`src/rtl/ifetch.sv`:
```
// Instruction fetch unit: word-sequential fetch into a small FIFO buffer,
// with redirect support that safely retires an in-flight bus read.
module ifetch #(
    parameter logic [31:0] RESET_PC = 32'h0000_0000,
    parameter int unsigned DEPTH    = 2
) (
    input  logic        clk,
    input  logic        rst,
    output logic        mem_cs,
    output logic [31:0] mem_addr,
    input  logic [31:0] mem_rdata,
    input  logic        mem_ready,
    input  logic        redirect_valid,
    input  logic [31:0] redirect_pc,
    output logic        instr_valid,
    output logic [31:0] instr,
    output logic [31:0] instr_pc,
    input  logic        instr_ready
);

    localparam int unsigned PW = (DEPTH > 1) ? $clog2(DEPTH) : 1;
    localparam int unsigned CW = $clog2(DEPTH + 1);
    localparam logic [CW-1:0] DEPTH_C = CW'(DEPTH);
    localparam logic [PW-1:0] LAST_C  = PW'(DEPTH - 1);

    typedef enum logic {
        FETCH,
        DISCARD
    } state_e;

    state_e        state_q, state_d;
    logic [31:0]   fetch_pc_q, fetch_pc_d;
    logic [31:0]   pend_pc_q, pend_pc_d;
    logic [31:0]   data_q [DEPTH];
    logic [31:0]   data_d [DEPTH];
    logic [31:0]   pc_q [DEPTH];
    logic [31:0]   pc_d [DEPTH];
    logic [PW-1:0] head_q, head_d;
    logic [PW-1:0] tail_q, tail_d;
    logic [CW-1:0] count_q, count_d;

    logic [31:0]   redir_pc;
    logic          push;
    logic          pop;
    logic          flush;

    assign redir_pc = redirect_pc & ~32'h3;

    function automatic logic [PW-1:0] ptr_inc(input logic [PW-1:0] p);
        return (p == LAST_C) ? '0 : p + 1'b1;
    endfunction

    // Bus request: suppressed during reset; in DISCARD the stalled read is kept alive
    always_comb begin
        mem_cs = 1'b0;
        if (!rst) begin
            mem_cs = (state_q == DISCARD) || (count_q < DEPTH_C);
        end
    end

    assign mem_addr    = fetch_pc_q;
    assign instr_valid = (count_q != '0);
    assign instr       = data_q[head_q];
    assign instr_pc    = pc_q[head_q];

    // Next-state: FSM, fetch/pending PCs and FIFO bookkeeping
    always_comb begin
        state_d    = state_q;
        fetch_pc_d = fetch_pc_q;
        pend_pc_d  = pend_pc_q;
        data_d     = data_q;
        pc_d       = pc_q;
        head_d     = head_q;
        tail_d     = tail_q;
        count_d    = count_q;
        push       = 1'b0;
        flush      = 1'b0;
        pop        = (count_q != '0) && instr_ready && !redirect_valid;

        case (state_q)
            FETCH: begin
                if (redirect_valid) begin
                    flush = 1'b1;
                    if (mem_cs && !mem_ready) begin
                        // Read cannot be cancelled: hold address until it retires
                        pend_pc_d = redir_pc;
                        state_d   = DISCARD;
                    end else begin
                        fetch_pc_d = redir_pc;
                    end
                end else if (mem_cs && mem_ready) begin
                    push       = 1'b1;
                    fetch_pc_d = fetch_pc_q + 32'd4;
                end
            end
            DISCARD: begin
                if (redirect_valid) begin
                    pend_pc_d = redir_pc;
                end
                if (mem_ready) begin
                    fetch_pc_d = redirect_valid ? redir_pc : pend_pc_q;
                    state_d    = FETCH;
                end
            end
            default: state_d = FETCH;
        endcase

        if (flush) begin
            head_d  = '0;
            tail_d  = '0;
            count_d = '0;
        end else begin
            if (push) begin
                data_d[tail_q] = mem_rdata;
                pc_d[tail_q]   = fetch_pc_q;
                tail_d         = ptr_inc(tail_q);
            end
            if (pop) begin
                head_d = ptr_inc(head_q);
            end
            case ({push, pop})
                2'b10:   count_d = count_q + 1'b1;
                2'b01:   count_d = count_q - 1'b1;
                default: count_d = count_q;
            endcase
        end
    end

    // State registers with synchronous reset
    always_ff @(posedge clk) begin
        if (rst) begin
            state_q    <= FETCH;
            fetch_pc_q <= RESET_PC & ~32'h3;
            pend_pc_q  <= '0;
            data_q     <= '{default: '0};
            pc_q       <= '{default: '0};
            head_q     <= '0;
            tail_q     <= '0;
            count_q    <= '0;
        end else begin
            state_q    <= state_d;
            fetch_pc_q <= fetch_pc_d;
            pend_pc_q  <= pend_pc_d;
            data_q     <= data_d;
            pc_q       <= pc_d;
            head_q     <= head_d;
            tail_q     <= tail_d;
            count_q    <= count_d;
        end
    end

endmodule

```
`config.mk`:
```
export PLATFORM = ihp-sg13g2
export DESIGN_NAME = ifetch
export DESIGN_NICKNAME = d
export VERILOG_FILES = /design/src/rtl/ifetch.sv
export SDC_FILE = /design/constraint.sdc
export NUM_CORES = 1
export LEC_CHECK = 0
export BUFFER_PORTS_ARGS = -buffer_cell sg13g2_buf_1
export CELL_PAD_IN_SITES_DETAIL_PLACEMENT = 1
export CELL_PAD_IN_SITES_GLOBAL_PLACEMENT = 1
export CORE_MARGIN = 20
export CORE_UTILIZATION = 43
export DETAILED_ROUTE_END_ITERATION = 10
export GPL_TIMING_DRIVEN = 0
export PLACE_DENSITY = 0.77
export SYNTH_ARGS = -nofsm -noshare
export SYNTH_HDL_FRONTEND = slang
export SYNTH_SLANG_ARGS = --single-unit
```
`constraint.sdc`:
```
create_clock -name clk -period 2.2 [get_ports clk]
set_input_delay 0.66 -clock clk [delete_from_list [all_inputs] [get_ports clk]]
set_output_delay 0.66 -clock clk [all_outputs]
set_load 0.005 [all_outputs]
```
`ihp-sg13g2_excerpts/config.mk`:
```
# Some lines of ihp-sg13g2/config.mk
# The design's config.mk overrides what is set with ?=.
export DONT_USE_CELLS += \
sg13g2_lgcp_1 \
sg13g2_sighold \
sg13g2_slgcp_1 \
sg13g2_dfrbp_2
export CORE_MARGIN ?= 17.5
export PLACE_DENSITY ?= 0.65
export MIN_ROUTING_LAYER    ?= Metal2
export MAX_ROUTING_LAYER    ?= Metal5
```
`ihp-sg13g2_excerpts/tech.lef`:
```
# Some lines of ihp-sg13g2/lef/sg13g2_tech.lef
LAYER Metal2
  TYPE ROUTING ;
  DIRECTION VERTICAL ;
  PITCH 0.48 ;
  WIDTH 0.20 ;
END Metal2
LAYER Metal3
  TYPE ROUTING ;
  DIRECTION HORIZONTAL ;
  PITCH 0.42 ;
  WIDTH 0.20 ;
END Metal3
LAYER Metal4
  TYPE ROUTING ;
  DIRECTION VERTICAL ;
  PITCH 0.48 ;
  WIDTH 0.20 ;
END Metal4
LAYER Metal5
  TYPE ROUTING ;
  DIRECTION HORIZONTAL ;
  PITCH 0.42 ;
  WIDTH 0.20 ;
END Metal5
# Some lines of ihp-sg13g2/lef/sg13g2_stdcell.lef
SITE CoreSite
  CLASS CORE ;
  SIZE 0.48 BY 3.78 ;
END CoreSite
```
`ihp-sg13g2_excerpts/setRC.tcl`:
```
# Some lines of ihp-sg13g2/setRC.tcl
# Resistance in kohm and capacitance in pF, per um of wire. Final timing uses extracted values instead.
set_layer_rc -layer Metal2 -resistance 2.53519E-03 -capacitance 1.69121E-04
set_layer_rc -layer Metal3 -resistance 1.54329E-03 -capacitance 1.82832E-04
set_layer_rc -layer Metal4 -resistance 6.31424E-04 -capacitance 1.66454E-04
set_layer_rc -layer Metal5 -resistance 6.84051E-04 -capacitance 8.57431E-05
set_wire_rc -signal -resistance 2.07259E-03 -capacitance 1.73072E-04
set_wire_rc -clock -resistance 2.48603E-03 -capacitance 1.44812E-04
```
`ihp-sg13g2_excerpts/cells.lib`:
```
/* Excerpt of the cell library that the flow read, with its values unchanged. It holds, for a
   selection of cell families, the type with the most total area after synthesis of the first run.
   It also covers part of the worst setup path after layout of the first run. Delay tables are given
   for some arcs of that path, cut to the rows and columns near its slews and loads. Where several
   tables fit an arc's edges, the slowest sets its delay; tables that set no delay on this path are
   left out. Everything else is left out. */
/* ihp-sg13g2/lib/sg13g2_stdcell_typ_1p20V_25C.lib */
library (sg13g2_stdcell_typ_1p20V_25C) {
  delay_model : table_lookup;
  capacitive_load_unit (1,pf);
  leakage_power_unit : "1pW";
  time_unit : "1ns";
  voltage_unit : "1V";
  input_threshold_pct_fall : 50;
  input_threshold_pct_rise : 50;
  nom_temperature : 25;
  nom_voltage : 1.2;
  output_threshold_pct_fall : 50;
  output_threshold_pct_rise : 50;
  slew_lower_threshold_pct_fall : 20;
  slew_lower_threshold_pct_rise : 20;
  slew_upper_threshold_pct_fall : 80;
  slew_upper_threshold_pct_rise : 80;
  operating_conditions (sg13g2_stdcell_typ_1p20V_25C) {
    process : 1;
    temperature : 25;
    voltage : 1.2;
  }
  lu_table_template (TIMING_DELAY_7x7ds1) {
    variable_1 : input_net_transition;
    variable_2 : total_output_net_capacitance;
  }
  cell (sg13g2_a21oi_1) {
    area : 9.072;
    cell_leakage_power : 114.477;
    pin (Y) {
      direction : "output";
      function : "!((A1*A2)+B1)";
    }
    pin (A1) {
      direction : "input";
      capacitance : 0.00301392;
    }
    pin (A2) {
      direction : "input";
      capacitance : 0.00304949;
    }
    pin (B1) {
      direction : "input";
      capacitance : 0.00287829;
    }
  }
  cell (sg13g2_a22oi_1) {
    area : 10.8486;
    pin (Y) {
      direction : "output";
      function : "!((A1*A2)+(B1*B2))";
      timing () {
        related_pin : "A1";
        timing_sense : negative_unate;
        timing_type : combinational;
        when : "(A2 * B1)";
        cell_fall (TIMING_DELAY_7x7ds1) {
          index_1 ("0.174, 0.3294");
          index_2 ("0.001, 0.0234, 0.039");
          values ( \
            "0.0964667, 0.219119, 0.286968", \
            "0.125164, 0.278817, 0.357611" \
          );
        }
      }
    }
    pin (A1) {
      direction : "input";
      capacitance : 0.00310361;
    }
    pin (A2) {
      direction : "input";
      capacitance : 0.00309569;
    }
    pin (B1) {
      direction : "input";
      capacitance : 0.00303787;
    }
    pin (B2) {
      direction : "input";
      capacitance : 0.00301539;
    }
  }
  cell (sg13g2_buf_2) {
    area : 9.072;
    pin (X) {
      direction : "output";
      function : "A";
      timing () {
        related_pin : "A";
        timing_sense : positive_unate;
        timing_type : combinational;
        cell_rise (TIMING_DELAY_7x7ds1) {
          index_1 ("0.0186, 0.0966");
          index_2 ("0.001, 0.0468");
          values ( \
            "0.0560683, 0.126202", \
            "0.0935084, 0.164723" \
          );
        }
      }
    }
    pin (A) {
      direction : "input";
      capacitance : 0.00261926;
    }
  }
  cell (sg13g2_dfrbpq_1) {
    area : 48.9888;
    cell_leakage_power : 510.516;
    pin (Q) {
      direction : "output";
      function : "IQ";
    }
    pin (CLK) {
      direction : "input";
      capacitance : 0.00276968;
    }
    pin (D) {
      direction : "input";
      capacitance : 0.00141962;
    }
    pin (RESET_B) {
      direction : "input";
      capacitance : 0.00508666;
    }
    ff (IQ,IQN) {
      clear : "RESET_B'";
      clocked_on : "CLK";
      next_state : "D";
    }
  }
  cell (sg13g2_mux2_1) {
    area : 18.144;
    cell_leakage_power : 246.339;
    pin (X) {
      direction : "output";
      function : "(!S*A0)+(S*A1)";
    }
    pin (A0) {
      direction : "input";
      capacitance : 0.00278055;
    }
    pin (A1) {
      direction : "input";
      capacitance : 0.00288461;
    }
    pin (S) {
      direction : "input";
      capacitance : 0.00505031;
    }
  }
  cell (sg13g2_nand2_1) {
    area : 7.2576;
    cell_leakage_power : 81.2456;
    pin (Y) {
      direction : "output";
      function : "!(A*B)";
      timing () {
        related_pin : "B";
        timing_sense : negative_unate;
        timing_type : combinational;
        cell_rise (TIMING_DELAY_7x7ds1) {
          index_1 ("0.0186, 0.0966, 0.174");
          index_2 ("0.001, 0.0234, 0.039");
          values ( \
            "0.0264791, 0.090237, 0.133536", \
            "0.0522366, 0.133473, 0.178013", \
            "0.0659379, 0.1681, 0.217453" \
          );
        }
      }
    }
    pin (A) {
      direction : "input";
      capacitance : 0.00288593;
    }
    pin (B) {
      direction : "input";
      capacitance : 0.00297812;
    }
  }
  cell (sg13g2_nor2_1) {
    area : 7.2576;
    pin (Y) {
      direction : "output";
      function : "!(A+B)";
      timing () {
        related_pin : "B";
        timing_sense : negative_unate;
        timing_type : combinational;
        cell_rise (TIMING_DELAY_7x7ds1) {
          index_1 ("0.0966, 0.174");
          index_2 ("0.001, 0.0234");
          values ( \
            "0.0583183, 0.203188", \
            "0.0706742, 0.236449" \
          );
        }
      }
    }
    pin (A) {
      direction : "input";
      capacitance : 0.00304068;
    }
    pin (B) {
      direction : "input";
      capacitance : 0.00291906;
    }
  }
  cell (sg13g2_o21ai_1) {
    area : 9.072;
    pin (Y) {
      direction : "output";
      function : "!((A1+A2)*B1)";
      timing () {
        related_pin : "A2";
        timing_sense : negative_unate;
        timing_type : combinational;
        cell_rise (TIMING_DELAY_7x7ds1) {
          index_1 ("0.0186, 0.0966");
          index_2 ("0.001, 0.0234");
          values ( \
            "0.0584838, 0.216364", \
            "0.0878974, 0.251992" \
          );
        }
      }
    }
    pin (A1) {
      direction : "input";
      capacitance : 0.00337155;
    }
    pin (A2) {
      direction : "input";
      capacitance : 0.0033406;
    }
    pin (B1) {
      direction : "input";
      capacitance : 0.00320963;
    }
  }
}
```
* Word-level counts from Yosys, hierarchy flattened
Cells that the tools add are included.
Storage, ports and cells: word-level logic and storage cells 76, memories 0, RAM bits 0, output and inout bits 98, flip-flop bits (word level) 197, ROM bits 0, latch bits 0
Operators by class: shift-type cells 0, order comparisons 4, multipliers 0, add/sub/neg operators 5, bitwise operators 4, reduce and logical (&&, ||, !) cells 14, eq/ne operators 7, div/mod/pow operators 0, muxes and demuxes 32
Operators with widths (number):
- $mux 32 | 14
- $bwmux 64 | 2
- $pmux 32 s2 | 2
- $add 32x3->32 const B | 1
- $demux 32 s1 | 1
- $mux 1 | 11
- $ne 2x2->1 const B | 3
- $ne 3x3->1 const B | 2
- $logic_and 1x1->1 | 5
- $ge 2x2->1 const B | 2
- $not 1->2 | 2
- $pmux 2 s2 | 1
- $reduce_and 2->1 | 2
- $reduce_bool 2->1 | 2
- $reduce_and 3->1 | 1
- $add 1x1->1 const B | 2
- $add 2x1->2 const B | 1
- $eq 2x1->1 const B | 1
- $eq 2x2->1 const B | 1
- $logic_not 1->1 | 2
- $lt 2x1->1 const B | 1
- $lt 2x2->1 const B | 1
- $not 1->1 | 2
- $pmux 1 s2 | 1
- other kinds (3) | 3

* Depth between registers and ports, before layout
Gate-level depths: netlist of the first run.
depth in word-level cells 9, mapped depth 9

* Worst setup path before layout of the first run
No wires, ideal clock.
path type input to output, start input port rst, end output port mem_cs, setup slack 0.593 ns, data arrival time 0.947 ns, stages 3, path through buf_8 buf_1 nor2_1
On the way: cells in the longest elaborated chain, start to end 1
Ends and longest elaborated chain:
- start: declaration | RTL line 8 | input logic rst,
- $mux 1 | RTL line 56 | if (!rst) begin
- end: declaration | RTL line 9 | output logic mem_cs,
Every way passes these cells.

* Worst setup path after layout of the first run
start input port rst, end register fetch_pc_q[22] (netlist: mem_addr[22])
On the way: cells in the longest elaborated chain, start to end 4
Ends and longest elaborated chain:
- $mux 1 | RTL line 56
- $logic_and 1x1->1, on equally long branches | RTL line 84, 91
- $ne 3x3->1 (no line)
- $reduce_and 3->1 (no line)
- end signal: assignment | RTL line 133 | fetch_pc_q <= RESET_PC & ~32'h3;
- end signal: assignment | RTL line 142 | fetch_pc_q <= fetch_pc_d;
- end: declaration | RTL line 32 | logic [31:0] fetch_pc_q, fetch_pc_d;
Parallel ways exist; a longest one is shown, timed or not. A chain may end at the register's enable or synchronous reset.

* Use of the excerpt's cells after synthesis of the first run
Instances and area:
- dfrbpq_1 | number 197, total area 9650.8 um^2
- nand2_1 | number 368, total area 2670.8 um^2
- a21oi_1 | number 202, total area 1832.5 um^2
- mux2_1 | number 72, total area 1306.4 um^2
- o21ai_1 | number 57, total area 517.1 um^2
- buf_2 | number 29, total area 263.1 um^2
- nor2_1 | number 28, total area 203.2 um^2
- a22oi_1 | number 12, total area 130.2 um^2
- other types (29) | number 238, total area 2806.9 um^2
- all cells | number 1203, total area 19381.0 um^2

* Cell delays on the worst setup path of the routed design of the first run
Loads are pin plus wire capacitance. Wire resistance can move a delay away from a plain table lookup.
Launch: path type input to register, input arrival 0.6600 ns
Arc by arc:
- buf_1 | arc A->X, edge in and out fall->fall, wire delay to the input 0.0000 ns, input transition 0.0001 ns, load 0.0174 pF, cell delay 0.0848 ns, output arrival 0.7448 ns
- buf_8 | arc A->X, edge in and out fall->fall, wire delay to the input 0.0003 ns, input transition 0.0616 ns, load 0.0487 pF, cell delay 0.0996 ns, output arrival 0.8448 ns
- buf_2 | arc A->X, edge in and out fall->fall, wire delay to the input 0.0007 ns, input transition 0.0338 ns, load 0.0618 pF, cell delay 0.1459 ns, output arrival 0.9914 ns
- nor2_1 | arc B->Y, edge in and out fall->rise, wire delay to the input 0.0014 ns, input transition 0.1032 ns, load 0.0163 pF, cell delay 0.1597 ns, output arrival 1.1525 ns
- o21ai_1 | arc A2->Y, edge in and out rise->fall, wire delay to the input 0.0001 ns, input transition 0.1568 ns, load 0.0271 pF, cell delay 0.2071 ns, output arrival 1.3597 ns
- nand2_1 | arc B->Y, edge in and out fall->rise, wire delay to the input 0.0001 ns, input transition 0.1716 ns, load 0.0037 pF, cell delay 0.0778 ns, output arrival 1.4376 ns
- buf_2 | arc A->X, edge in and out rise->rise, wire delay to the input 0.0000 ns, input transition 0.0564 ns, load 0.0135 pF, cell delay 0.0934 ns, output arrival 1.5310 ns
- buf_1 | arc A->X, edge in and out rise->rise, wire delay to the input 0.0002 ns, input transition 0.0391 ns, load 0.0498 pF, cell delay 0.1971 ns, output arrival 1.7282 ns
- buf_4 | arc A->X, edge in and out rise->rise, wire delay to the input 0.0016 ns, input transition 0.2076 ns, load 0.0212 pF, cell delay 0.1690 ns, output arrival 1.8989 ns
- buf_1 | arc A->X, edge in and out rise->rise, wire delay to the input 0.0001 ns, input transition 0.0454 ns, load 0.0542 pF, cell delay 0.2125 ns, output arrival 2.1115 ns
- a22oi_1 | arc A1->Y, edge in and out rise->fall, wire delay to the input 0.0011 ns, input transition 0.2252 ns, load 0.0048 pF, cell delay 0.1286 ns, output arrival 2.2412 ns
- o21ai_1 | arc A2->Y, edge in and out fall->rise, wire delay to the input 0.0000 ns, input transition 0.0877 ns, load 0.0060 pF, cell delay 0.1214 ns, output arrival 2.3626 ns
At the end point: data arrival time 2.3627 ns, required time 2.4337 ns, setup slack 0.0710 ns

==> impl_metrics.prom, run 1 <==
# TYPE chip_impl_metric gauge
chip_impl_metric{name="grt_pass1_wl",unit="um"} 78600
chip_impl_metric{name="viasPerCell",unit=""} 5.75
chip_impl_metric{name="hold_violations",unit=""} 0
chip_impl_metric{name="power.share.clock",unit="%"} 37.1
chip_impl_metric{name="share_of_the_cycle_needed_by_the_critical_path_after_routing",unit="%"} 96.8
chip_impl_metric{name="clock-sinks",unit=""} 197
chip_impl_metric{name="synth_largest_type_area_fraction",unit="%"} 49.8
chip_impl_metric{name="drt_first_pass_iters",unit=""} 5
chip_impl_metric{name="whs",unit="ns"} 0.275
chip_impl_metric{name="place_worst_setup_slack",unit="ns"} -0.659
chip_impl_info{name="violations",value="max-fanout violations"} 1
chip_impl_info{name="cp_cell_sequence",value="buf_1, buf_8, buf_2, nor2_1, o21ai_1, nand2_1, buf_2, buf_1, buf_4, buf_1, a22oi_1, o21ai_1"} 1
chip_impl_metric{name="final_net_count",unit=""} 1775
chip_impl_info{name="rr_endpoint",value="data_q[41]"} 1
chip_impl_metric{name="tightestPinTransition",unit="ns"} 0.389
chip_impl_metric{name="min_period",unit="ns"} 2.13
chip_impl_metric{name="antenna-diode-count",unit=""} 0
chip_impl_info{name="critPathSlowestCell",value="sg13g2_o21ai_1"} 1
chip_impl_info{name="yosys-top-cells-area",value="sg13g2_dfrbpq_1 (50%), sg13g2_nand2_1 (14%), sg13g2_a21oi_1 (9.5%)"} 1
chip_impl_metric{name="seq_area",unit="sq mm"} 0.00965
chip_impl_metric{name="slew_headroom",unit="%"} 84.5
chip_impl_info{name="cpMostUsedCell",value="sg13g2_buf_1"} 1
chip_impl_info{name="worstHoldStart",value="pend_pc_q[1]"} 1
chip_impl_info{name="clk_root_buffer_cell",value="sg13g2_buf_8"} 1
chip_impl_metric{name="place.port_buffers",unit=""} 164
chip_impl_metric{name="clkLatencyLatePin",unit="ns"} 0.38
chip_impl_metric{name="ff2ff_path_depth",unit=""} 11
chip_impl_metric{name="routed_length_per_placed_instance",unit="um"} 30.7
chip_impl_metric{name="comb_power_share",unit="%"} 6.8
chip_impl_metric{name="postSynthAreaPerCell",unit="sq um"} 16.1
chip_impl_metric{name="report.final.slew_viol_count",unit=""} 0
chip_impl_metric{name="core-area",unit="sq mm"} 0.0440
chip_impl_metric{name="post_dp_cell_area",unit="sq mm"} 0.0227
chip_impl_metric{name="arrival",unit="ns"} 2.36
chip_impl_metric{name="finalSetupViolations",unit=""} 0
chip_impl_metric{name="worst-endpoint-required",unit="ns"} 2.43
chip_impl_metric{name="count_of_yosys_warnings_during_synthesis",unit=""} 1
chip_impl_metric{name="core_rows",unit=""} 55
chip_impl_metric{name="drive_above_1_share",unit="%"} 8.60
chip_impl_info{name="criticalPathCategory",value="input port to flip-flop"} 1
chip_impl_metric{name="synth-seq-area-share",unit="%"} 49.8
chip_impl_info{name="cts_tree",value="built"} 1
chip_impl_metric{name="area.growth.synth_to_final",unit="%"} 25.3
chip_impl_metric{name="fillers",unit=""} 3055
chip_impl_metric{name="post_synth_instance_area",unit="sq mm"} 0.0194
chip_impl_metric{name="synth_seq_cells",unit=""} 197
chip_impl_metric{name="number_of_distinct_library_cells_after_synthesis",unit=""} 37
chip_impl_metric{name="power_frac_seq",unit="%"} 56.1
chip_impl_info{name="worst_hold_path.endpoint",value="pend_pc_q[1]"} 1
chip_impl_metric{name="p_sw",unit="mW"} 1.57
chip_impl_metric{name="fmax",unit="MHz"} 470
chip_impl_metric{name="h-tree-depth",unit=""} 5
chip_impl_metric{name="cts_buffers",unit=""} 49
chip_impl_metric{name="internal_power",unit="mW"} 7.35
chip_impl_metric{name="hold-path-cell-count",unit=""} 1
chip_impl_metric{name="vdd_drop_max",unit="uV"} 11100
chip_impl_info{name="worst_setup_path_end_kind",value="flip-flop"} 1
chip_impl_metric{name="tapcell.inserted",unit=""} 0
chip_impl_metric{name="starting_density_of_the_core",unit="%"} 44.0
chip_impl_metric{name="hpwl",unit="um"} 42100
chip_impl_metric{name="final_critical_path_setup_slack",unit="ns"} 0.0710
chip_impl_metric{name="netSwitchingFraction",unit="%"} 17.6
chip_impl_metric{name="fp.dieW",unit="um"} 252
chip_impl_info{name="worstSetupStartpointType",value="input port"} 1
chip_impl_metric{name="totalWireLength",unit="um"} 52500
chip_impl_metric{name="die_footprint",unit="sq mm"} 0.0637
chip_impl_metric{name="via_count",unit=""} 9833
chip_impl_metric{name="globalRouteTotalUtil",unit="%"} 10.9
chip_impl_metric{name="routabilityCongestion",unit=""} 0.538
chip_impl_metric{name="io_pins",unit=""} 167
chip_impl_info{name="rr_startpoint",value="state_q"} 1
chip_impl_metric{name="pin_count_of_the_biggest_net_entering_global_routing",unit=""} 17
chip_impl_metric{name="antenna_violations_before_repair",unit=""} 0
chip_impl_info{name="result_of_the_run",value="complete, but fails checks"} 1
chip_impl_metric{name="critical-path-max-stage-delay",unit="ns"} 0.21
chip_impl_metric{name="setup-tns-final",unit="ns"} 0
chip_impl_metric{name="power.static_leakage",unit="nW"} 1190
chip_impl_metric{name="multi_input_comb_area",unit="sq mm"} 0.00813
chip_impl_info{name="rsz0062_at_grt",value="no"} 1
chip_impl_metric{name="globalRouteOverflowTotal",unit=""} 0
chip_impl_metric{name="power-per-cell-area",unit="mW/mm^2"} 368
chip_impl_metric{name="r2r_setup_slack",unit="ns"} 0.32
chip_impl_metric{name="max-cap-violations",unit=""} 0
chip_impl_info{name="synth.largest_area_cell",value="sg13g2_dfrbpq_1"} 1
chip_impl_metric{name="ant_nets",unit=""} 0
chip_impl_info{name="hold_path.class",value="flip-flop to flip-flop"} 1
chip_impl_metric{name="cts.reportedPaths.clkPinSlew",unit="ns"} 0.03
chip_impl_metric{name="critical_path.max_fanout",unit=""} 8
chip_impl_metric{name="die-height",unit="um"} 252
chip_impl_metric{name="fin_worst_skew",unit="ns"} 0.0107
chip_impl_metric{name="route.detailed.drc",unit=""} 0
chip_impl_metric{name="postSynthCellCount",unit=""} 1203
chip_impl_metric{name="drt_iter0_drc",unit=""} 494
chip_impl_metric{name="finalInstanceArea",unit="sq mm"} 0.0243
chip_impl_metric{name="cts.path.max_buffers",unit=""} 3
chip_impl_metric{name="drv_fanout",unit=""} 1
chip_impl_info{name="dominantRegCellSynth",value="sg13g2_dfrbpq_1"} 1
chip_impl_metric{name="first_global_vias",unit=""} 10374
chip_impl_metric{name="utilization",unit="%"} 55.2
[logic make-up after synthesis]
kind of cell | share of synthesized area, %
AND/OR/NAND/NOR | 20.9
buffers and inverters | 8.21
XOR/XNOR | 0.150
AO/OA/AOI/OAI | 14.1
other | 0.0374
flip-flops | 49.8
multiplexers | 6.84
[placed cells by master (no fill, tap or decap), types with 21 or more instances in the layout]
cell / n
sg13g2_nor2_1: 28
sg13g2_buf_1: 291
sg13g2_mux2_1: 72
sg13g2_dfrbpq_1: 197
sg13g2_o21ai_1: 57
sg13g2_buf_8: 54
sg13g2_nand2_1: 368
sg13g2_a21oi_1: 202
sg13g2_buf_4: 21
sg13g2_buf_2: 42
sg13g2_tiehi: 197
[synthesized netlist by cell type (5+ instances only)]
cell type	instances
sg13g2_and4_1	5
sg13g2_nor3_1	10
sg13g2_a221oi_1	9
sg13g2_mux2_1	72
sg13g2_nor2_1	28
sg13g2_a22oi_1	12
sg13g2_nand2b_1	9
sg13g2_buf_4	15
sg13g2_buf_8	20
sg13g2_nor4_2	5
sg13g2_a21o_1	8
sg13g2_and2_1	10
sg13g2_nand4_1	8
sg13g2_or2_1	9
sg13g2_nand3_1	16
sg13g2_dfrbpq_1	197
sg13g2_buf_1	55
sg13g2_buf_2	29
sg13g2_and3_1	6
sg13g2_nor4_1	5
sg13g2_nand2_1	368
sg13g2_a21oi_1	202
sg13g2_inv_1	15
sg13g2_nor2b_1	7
sg13g2_o21ai_1	57
sg13g2_or4_1	6
sg13g2_nand3b_1	5
[power by group through the flow]
stage	Sequential [mW]	Clock, mW	Combinational (mW)
2_1_floorplan	5.03	0	0.349
6_report	5.00	3.31	0.608
4_1_cts	5.00	3.33	0.603
5_1_grt	5.01	3.48	0.677
3_5_place_dp	5.05	0	0.599
3_3_place_gp	5.05	0	0.545
[flip-flops by register name, summed over array words and instances, names as in the netlist]
register / flops
tail_q: 1
mem_addr: 32
pc_q: 64
data_q: 64
count_q: 2
state_q: 1
pend_pc_q: 32
head_q: 1
[worst max-delay path by stage]
stage | from | endpoint | slack [ns]
2_1_floorplan | rst | mem_cs | 0.59
3_3_place_gp | rst | mem_cs | 0.16
3_5_place_dp | rst | pc_q[15] | -0.66
4_1_cts | rst | mem_cs | 0.002
5_1_grt | rst | pc_q[21] | 0.001
6_report | rst | mem_addr[22] | 0.07
[per-layer routing]
layer   routed length (um)  GRT usage [%]  share of wire [%]
Metal5                  49              0              0.093
Metal3               22900           16.7                 44
Metal4                1390              0                2.7
Metal2               28100           28.0                 54
[layout make-up]
type | count | area share [%]
sequential | 197 | 39.8
multi-input combinational | 866 | 33.5
timing repair buffer | 256 | 7.97
buffer | 123 | 6.21
clock buffer | 49 | 6.20
tie | 197 | 5.89
inverter | 16 | 0.366
clock inverter | 5 | 0.112
[critical path, delay by kind of cell]
| family | cells | cell delay (ns) |
|---|---|---|
| buf+inv | 7 | 1.00 |
| compound gates | 3 | 0.46 |
| simple gates | 2 | 0.24 |
[per-stage QoR]
| stage | std cells | total power [mW] |
|---|---|---|
| after floorplan | 1399 | 5.38 |
| after global placement | 1563 | 5.59 |
| after detailed placement | 1654 | 5.65 |
| after CTS | 1708 | 8.94 |
| after global routing | 1709 | 9.17 |
| final | 1709 | 8.93 |
[repair_timing]
item                                   CTS  global route
setup endpoints to repair               96            92
cloned                                   0             0
endpoints found under the hold margin    0             0
setup buffers                            0             1
hold buffers                             0             0
resized for setup                       11            17
pin swaps                                0             1
Power figures use the tool's default switching activity.
==> inputs of run 2 (changes only) <==
Settings changed: CORE_ASPECT_RATIO set to 0.9, PLACE_DENSITY 0.77 to 0.81.
==> run 2 against run 1 <==
Against the previous run: the flow still finishes with violations (max-fanout violations); first-iteration DRC count fell by 2.6%; register-to-register slack improved by 0.03 ns; cell count fell by 0.12%; global-route usage rose by 0.33 points; design area barely moved.
==> impl_metrics.prom, run 2 (same netlist as run 1, synthesis figures left out) <==
# TYPE chip_impl_metric gauge
chip_impl_metric{name="antenna_violations_before_repair",unit=""} 0
chip_impl_info{name="criticalPathCategory",value="input port to flip-flop"} 1
chip_impl_metric{name="place.port_buffers",unit=""} 164
chip_impl_metric{name="max-cap-violations",unit=""} 0
chip_impl_metric{name="drt_first_pass_iters",unit=""} 4
chip_impl_metric{name="totalWireLength",unit="um"} 54100
chip_impl_metric{name="ff2ff_path_depth",unit=""} 8
chip_impl_metric{name="power-per-cell-area",unit="mW/mm^2"} 369
chip_impl_info{name="rr_startpoint",value="mem_addr[2]"} 1
chip_impl_metric{name="routed_length_per_placed_instance",unit="um"} 31.7
chip_impl_metric{name="globalRouteTotalUtil",unit="%"} 11.2
chip_impl_metric{name="antenna-diode-count",unit=""} 0
chip_impl_metric{name="route.metal3.wl",unit="um"} 24800
chip_impl_info{name="cts_tree",value="built"} 1
chip_impl_info{name="final_cell_mix",value="sg13g2_nand2_1 (368), sg13g2_buf_1 (289), sg13g2_a21oi_1 (202), sg13g2_dfrbpq_1 (197), sg13g2_tiehi (197)"} 1
chip_impl_metric{name="routabilityCongestion",unit=""} 0.511
chip_impl_metric{name="finalSetupViolations",unit=""} 0
chip_impl_metric{name="post_dp_cell_area",unit="sq mm"} 0.0227
chip_impl_metric{name="detailroute.wirelength.metal4",unit="um"} 1490
chip_impl_info{name="biggestRegsByFlops",value="data_q: 64 flops, pc_q: 64 flops"} 1
chip_impl_info{name="setup.worst_path.start",value="rst"} 1
chip_impl_metric{name="area.growth.synth_to_final",unit="%"} 25.2
chip_impl_metric{name="share_of_the_cycle_needed_by_the_critical_path_after_routing",unit="%"} 95.1
chip_impl_metric{name="core_rows",unit=""} 52
chip_impl_info{name="worst_hold_path.endpoint",value="pend_pc_q[1]"} 1
chip_impl_metric{name="final_net_count",unit=""} 1773
chip_impl_metric{name="hold-path-cell-count",unit=""} 1
chip_impl_metric{name="via_count",unit=""} 9876
chip_impl_metric{name="vdd_drop_max",unit="uV"} 7730
chip_impl_metric{name="worst-endpoint-required",unit="ns"} 2.43
chip_impl_metric{name="route.detailed.drc",unit=""} 0
chip_impl_metric{name="io_pins",unit=""} 167
chip_impl_info{name="worst_setup_path_end_kind",value="flip-flop"} 1
chip_impl_info{name="clk_root_buffer_cell",value="sg13g2_buf_8"} 1
chip_impl_metric{name="fp.dieW",unit="um"} 264
chip_impl_metric{name="critical_path.max_fanout",unit=""} 8
chip_impl_metric{name="cts.path.max_buffers",unit=""} 3
chip_impl_metric{name="postCtsSetupRepairBufs",unit=""} 0
chip_impl_metric{name="fmax",unit="MHz"} 478
chip_impl_info{name="violations",value="max-fanout violations"} 1
chip_impl_metric{name="r2r_setup_slack",unit="ns"} 0.35
chip_impl_metric{name="cts.reportedPaths.clkPinSlew",unit="ns"} 0.03
chip_impl_metric{name="clock-sinks",unit=""} 197
chip_impl_metric{name="finalInstanceArea",unit="sq mm"} 0.0243
chip_impl_metric{name="hold_violations",unit=""} 0
chip_impl_info{name="worstHoldStart",value="pend_pc_q[1]"} 1
chip_impl_metric{name="globalRouteOverflowTotal",unit=""} 0
chip_impl_metric{name="grt_pass1_wl",unit="um"} 80600
chip_impl_metric{name="drive_above_1_share",unit="%"} 8.61
chip_impl_metric{name="slew_headroom",unit="%"} 83.2
chip_impl_info{name="worstSetupStartpointType",value="input port"} 1
chip_impl_metric{name="stdcell_count",unit=""} 1707
chip_impl_metric{name="critical-path-max-stage-delay",unit="ns"} 0.21
chip_impl_metric{name="detail_route.wirelength.metal2",unit="um"} 27800
chip_impl_info{name="critical_path.top_delay_family",value="buffers and inverters"} 1
chip_impl_info{name="rsz0062_at_grt",value="no"} 1
chip_impl_metric{name="first_global_vias",unit=""} 10398
chip_impl_metric{name="die-height",unit="um"} 241
chip_impl_metric{name="h-tree-depth",unit=""} 5
chip_impl_info{name="rr_endpoint",value="mem_addr[24]"} 1
chip_impl_metric{name="numPlacedInstances",unit=""} 1654
chip_impl_metric{name="pin_count_of_the_biggest_net_entering_global_routing",unit=""} 17
chip_impl_metric{name="starting_density_of_the_core",unit="%"} 44.2
chip_impl_metric{name="die_footprint",unit="sq mm"} 0.0637
chip_impl_metric{name="tapcell.inserted",unit=""} 0
chip_impl_metric{name="tightestPinTransition",unit="ns"} 0.421
chip_impl_info{name="cpMostUsedCell",value="sg13g2_buf_2"} 1
chip_impl_metric{name="min_period",unit="ns"} 2.09
chip_impl_metric{name="report.final.slew_viol_count",unit=""} 0
chip_impl_metric{name="arrival",unit="ns"} 2.32
chip_impl_info{name="critPathSlowestCell",value="sg13g2_o21ai_1"} 1
chip_impl_info{name="cp_cell_sequence",value="buf_1, buf_8, buf_2, nor2_1, o21ai_1, nand2_1, buf_2, buf_1, buf_4, buf_2, a22oi_1, o21ai_1"} 1
chip_impl_metric{name="drt_iter0_drc",unit=""} 481
chip_impl_metric{name="core-area",unit="sq mm"} 0.0439
chip_impl_metric{name="fin_worst_skew",unit="ns"} 0.0123
chip_impl_info{name="hold_path.class",value="flip-flop to flip-flop"} 1
chip_impl_metric{name="cts_buffers",unit=""} 49
chip_impl_metric{name="worst-path-buf-inv",unit=""} 7
chip_impl_metric{name="clkLatencyLatePin",unit="ns"} 0.38
chip_impl_metric{name="hpwl",unit="um"} 43100
chip_impl_info{name="layout.cells.most_common",value="sg13g2_nand2_1"} 1
chip_impl_info{name="result_of_the_run",value="complete, but fails checks"} 1
chip_impl_metric{name="drv_fanout",unit=""} 1
chip_impl_metric{name="power.static_leakage",unit="nW"} 1180
chip_impl_metric{name="ant_nets",unit=""} 0
chip_impl_metric{name="viasPerCell",unit=""} 5.79
[run 2: cell count changes in the layout (fill, tap and decap cells not counted)]
cell          change
sg13g2_buf_1      -2
[run 2: power breakdown]
part | internal [mW] | switching, mW | total, mW
logic | 0.224 | 0.397 | 0.621
registers | 4.96 | 0.0407 | 5.00
clock network | 2.17 | 1.17 | 3.34
[run 2: cell type report]
type / instances / area, sq um
repair buffers: 255 / 1930
inverters: 16 / 88.9
tie cells: 197 / 1430
plain buffers: 122 / 1500
flip-flops and latches: 197 / 9650
clock buffers: 49 / 1500
multi-input cells: 866 / 8130
clock inverters: 5 / 27.2
fillers: 3062 / 19600
[run 2: timing repair]
| action | 4_1_cts | 5_1_grt |
|---|---|---|
| hold buffers | 0 | 0 |
| gates resized for setup | 18 | 10 |
| endpoints found under the setup margin | 101 | 119 |
[run 2: how the worst max path moves through the flow]
stage	cells after the start	slack [ns]	endpoint
final	12	0.11	mem_addr[22]
after global routing	12	0.01	mem_addr[29]
after CTS	6	0.0005	instr_pc[7]
after detailed placement	13	-0.59	data_q[27]
after global placement	5	0.19	mem_cs
after floorplan	3	0.59	mem_cs
[run 2: per-stage QoR]
step	worst slack, ns	hold slack (ns)	util, %	TNS (ns)	total power, mW
2_1_floorplan	0.593	0.256	-	0	5.38
4_1_cts	0.000478	0.287	55.2	0	8.96
3_3_place_gp	0.195	0.265	50.1	0	5.60
3_5_place_dp	-0.591	0.279	51.6	-50.81	5.65
6_report	0.108	0.284	55.3	0	8.96
5_1_grt	0.0149	0.298	55.3	0	9.21
[run 2: metal layers]
metal / GRT usage (%) / share of wire, % / vias up
Metal1: - / - / 5005
Metal4: 0.218 / 2.8 / 2
Metal5: 0 / 0.0074 / -
Metal2: 26.9 / 51 / 4646
Metal3: 18.5 / 46 / 223
==> inputs of run 3 (changes only) <==
Settings changed: CORE_UTILIZATION 43 to 35, PLACE_DENSITY 0.81 to 0.69.
==> run 3 against run 2 <==
Against the previous run: the flow still finishes with violations (max-fanout violations); clock-buffer cell count stayed put; first-iteration DRC count is 13% lower; sequential power hardly changed; cell count is 0.23% higher; non-clock buffer count is 4 higher; clock power hardly changed; power hardly changed; critical endpoint is now mem_cs; largest cell class unchanged.
==> impl_metrics.prom, run 3 (same netlist as run 1, synthesis figures left out) <==
# TYPE chip_impl_metric gauge
chip_impl_metric{name="hpwl",unit="um"} 43700
chip_impl_info{name="worst_hold_path.endpoint",value="pend_pc_q[0]"} 1
chip_impl_metric{name="fillers",unit=""} 3838
chip_impl_metric{name="cts_hold_buf",unit=""} 0
chip_impl_info{name="clk_root_buffer_cell",value="sg13g2_buf_8"} 1
chip_impl_info{name="rsz0062_at_grt",value="no"} 1
chip_impl_metric{name="whs",unit="ns"} 0.278
chip_impl_metric{name="io_pins",unit=""} 167
chip_impl_metric{name="core_rows",unit=""} 58
chip_impl_metric{name="route.metal3.wl",unit="um"} 24900
chip_impl_metric{name="power.static_leakage",unit="nW"} 1830
chip_impl_metric{name="antenna_violations_before_repair",unit=""} 0
chip_impl_info{name="violations",value="max-fanout violations"} 1
chip_impl_metric{name="report.final.slew_viol_count",unit=""} 0
chip_impl_metric{name="vdd_drop_max",unit="uV"} 7110
chip_impl_metric{name="tightestPinTransition",unit="ns"} 0.370
chip_impl_info{name="worstSetupStartpointType",value="input port"} 1
chip_impl_metric{name="antenna-diode-count",unit=""} 0
chip_impl_metric{name="detailroute.wirelength.metal4",unit="um"} 1230
chip_impl_metric{name="detail_route.wirelength.metal2",unit="um"} 28000
chip_impl_metric{name="routabilityCongestion",unit=""} 0.545
chip_impl_metric{name="die_footprint",unit="sq mm"} 0.0758
chip_impl_metric{name="r2r_setup_slack",unit="ns"} 0.28
chip_impl_info{name="setup.worst_path.start",value="rst"} 1
chip_impl_metric{name="drt_iter0_drc",unit=""} 417
chip_impl_metric{name="tapcell.inserted",unit=""} 0
chip_impl_info{name="biggestRegsByFlops",value="data_q: 64 flops, pc_q: 64 flops"} 1
chip_impl_metric{name="cts.reportedPaths.clkPinSlew",unit="ns"} 0.03
chip_impl_metric{name="drive_above_1_share",unit="%"} 8.71
chip_impl_metric{name="core-area",unit="sq mm"} 0.0543
chip_impl_metric{name="globalRouteTotalUtil",unit="%"} 9.48
chip_impl_metric{name="drt_first_pass_iters",unit=""} 4
chip_impl_metric{name="first_global_vias",unit=""} 10574
chip_impl_info{name="worstHoldStart",value="pend_pc_q[0]"} 1
chip_impl_metric{name="globalRouteOverflowTotal",unit=""} 0
chip_impl_metric{name="place.port_buffers",unit=""} 164
chip_impl_metric{name="max-cap-violations",unit=""} 0
chip_impl_metric{name="ff2ff_path_depth",unit=""} 11
chip_impl_metric{name="drv_fanout",unit=""} 1
chip_impl_metric{name="clock-sinks",unit=""} 197
chip_impl_metric{name="viasPerCell",unit=""} 5.59
chip_impl_metric{name="worst-endpoint-required",unit="ns"} 1.54
chip_impl_metric{name="ant_nets",unit=""} 0
chip_impl_info{name="rr_startpoint",value="count_q[1]"} 1
chip_impl_metric{name="starting_density_of_the_core",unit="%"} 35.7
chip_impl_metric{name="finalSetupViolations",unit=""} 0
chip_impl_metric{name="arrival",unit="ns"} 1.43
chip_impl_metric{name="via_count",unit=""} 9572
chip_impl_metric{name="h-tree-depth",unit=""} 5
chip_impl_metric{name="fin_worst_skew",unit="ns"} 0.0150
chip_impl_metric{name="die-height",unit="um"} 263
chip_impl_info{name="worst_setup_path_end_kind",value="primary output"} 1
chip_impl_metric{name="cts.path.max_buffers",unit=""} 3
chip_impl_info{name="criticalPathCategory",value="input port to primary output"} 1
chip_impl_metric{name="power-per-cell-area",unit="mW/mm^2"} 368
chip_impl_metric{name="utilization",unit="%"} 44.8
chip_impl_metric{name="route.detailed.drc",unit=""} 0
chip_impl_metric{name="hold_violations",unit=""} 0
chip_impl_metric{name="fp.dieW",unit="um"} 288
chip_impl_metric{name="grt_pass1_wl",unit="um"} 81300
chip_impl_metric{name="routed_length_per_placed_instance",unit="um"} 31.7
chip_impl_info{name="rr_endpoint",value="pc_q[46]"} 1
chip_impl_metric{name="pin_count_of_the_biggest_net_entering_global_routing",unit=""} 17
chip_impl_info{name="layout.cells.most_common",value="sg13g2_nand2_1"} 1
chip_impl_metric{name="area.growth.synth_to_final",unit="%"} 25.5
chip_impl_metric{name="totalWireLength",unit="um"} 54200
chip_impl_metric{name="min_period",unit="ns"} 2.09
chip_impl_metric{name="critical_path.max_fanout",unit=""} 8
chip_impl_metric{name="hold-path-cell-count",unit=""} 1
chip_impl_metric{name="share_of_the_cycle_needed_by_the_critical_path_after_routing",unit="%"} 95.2
chip_impl_metric{name="slew_headroom",unit="%"} 85.3
chip_impl_metric{name="cts_buffers",unit=""} 49
chip_impl_info{name="final_cell_mix",value="sg13g2_nand2_1 (368), sg13g2_buf_1 (292), sg13g2_a21oi_1 (202), sg13g2_dfrbpq_1 (197), sg13g2_tiehi (197)"} 1
chip_impl_metric{name="setup-tns-final",unit="ns"} 0
chip_impl_metric{name="clkLatencyLatePin",unit="ns"} 0.38
chip_impl_metric{name="final_net_count",unit=""} 1777
chip_impl_metric{name="fmax",unit="MHz"} 477
chip_impl_info{name="cts_tree",value="built"} 1
chip_impl_info{name="hold_path.class",value="flip-flop to flip-flop"} 1
chip_impl_info{name="result_of_the_run",value="complete, but fails checks"} 1
[run 3: critical path, stage by stage]
cell,delay (ns)
sg13g2_buf_1,0.11
sg13g2_buf_8,0.11
sg13g2_buf_4,0.13
sg13g2_buf_2,0.13
sg13g2_buf_4,0.14
sg13g2_nor2_2,0.06
sg13g2_buf_1,0.09
[run 3: what timing repair did]
item                                    4_1_cts  5_1_grt
setup buffers                                 0        3
gates resized for setup                      22        8
pin swaps                                     0        2
endpoints found under the setup margin      131       85
cloned                                        0        0
[run 3: metal layers]
layer | GRT usage, % | vias to the layer above | part of all wire, %
Metal5 | 0.0493 | - | 0.22
Metal4 | 0.115 | 7 | 2.3
Metal3 | 15.5 | 137 | 46
Metal2 | 23.1 | 4399 | 52
Metal1 | - | 5029 | -
[run 3: cell type report]
cell class              instances  area (sq um)  area share (%)
multi-input cells             866          8140            33.5
clock buffers                  49          1500            6.19
flip-flops and latches        197          9650            39.7
clock inverters                 5          27.2           0.112
plain buffers                 123          1510            6.19
inverters                      16          88.9           0.366
repair buffers                258          1970            8.12
tie cells                     197          1430            5.88
[run 3: power by group]
part           total (mW)  switching [mW]  internal [mW]
combinational       0.616           0.389          0.227
sequential           5.00          0.0427           4.96
clock                3.33            1.16           2.17
total                8.95            1.60           7.36
[run 3: worst max path at each step]
stage	to	slack, ns
6_report	mem_cs	0.11
5_1_grt	instr_pc[15]	0.03
4_1_cts	instr_pc[3]	0.0007
3_5_place_dp	data_q[2]	-0.67
3_3_place_gp	mem_addr[1]	0.12
2_1_floorplan	mem_cs	0.59
[run 3: metrics by stage]
stage          worst slack [ns]  cells  total power [mW]  cell area, sq um
6_report                  0.105   1711              8.95             24300
3_3_place_gp              0.124   1563              5.61             22000
4_1_cts                0.000697   1708              8.99             24200
5_1_grt                  0.0255   1711              9.23             24300
3_5_place_dp             -0.672   1654              5.66             22700
2_1_floorplan             0.593   1399              5.38             20800
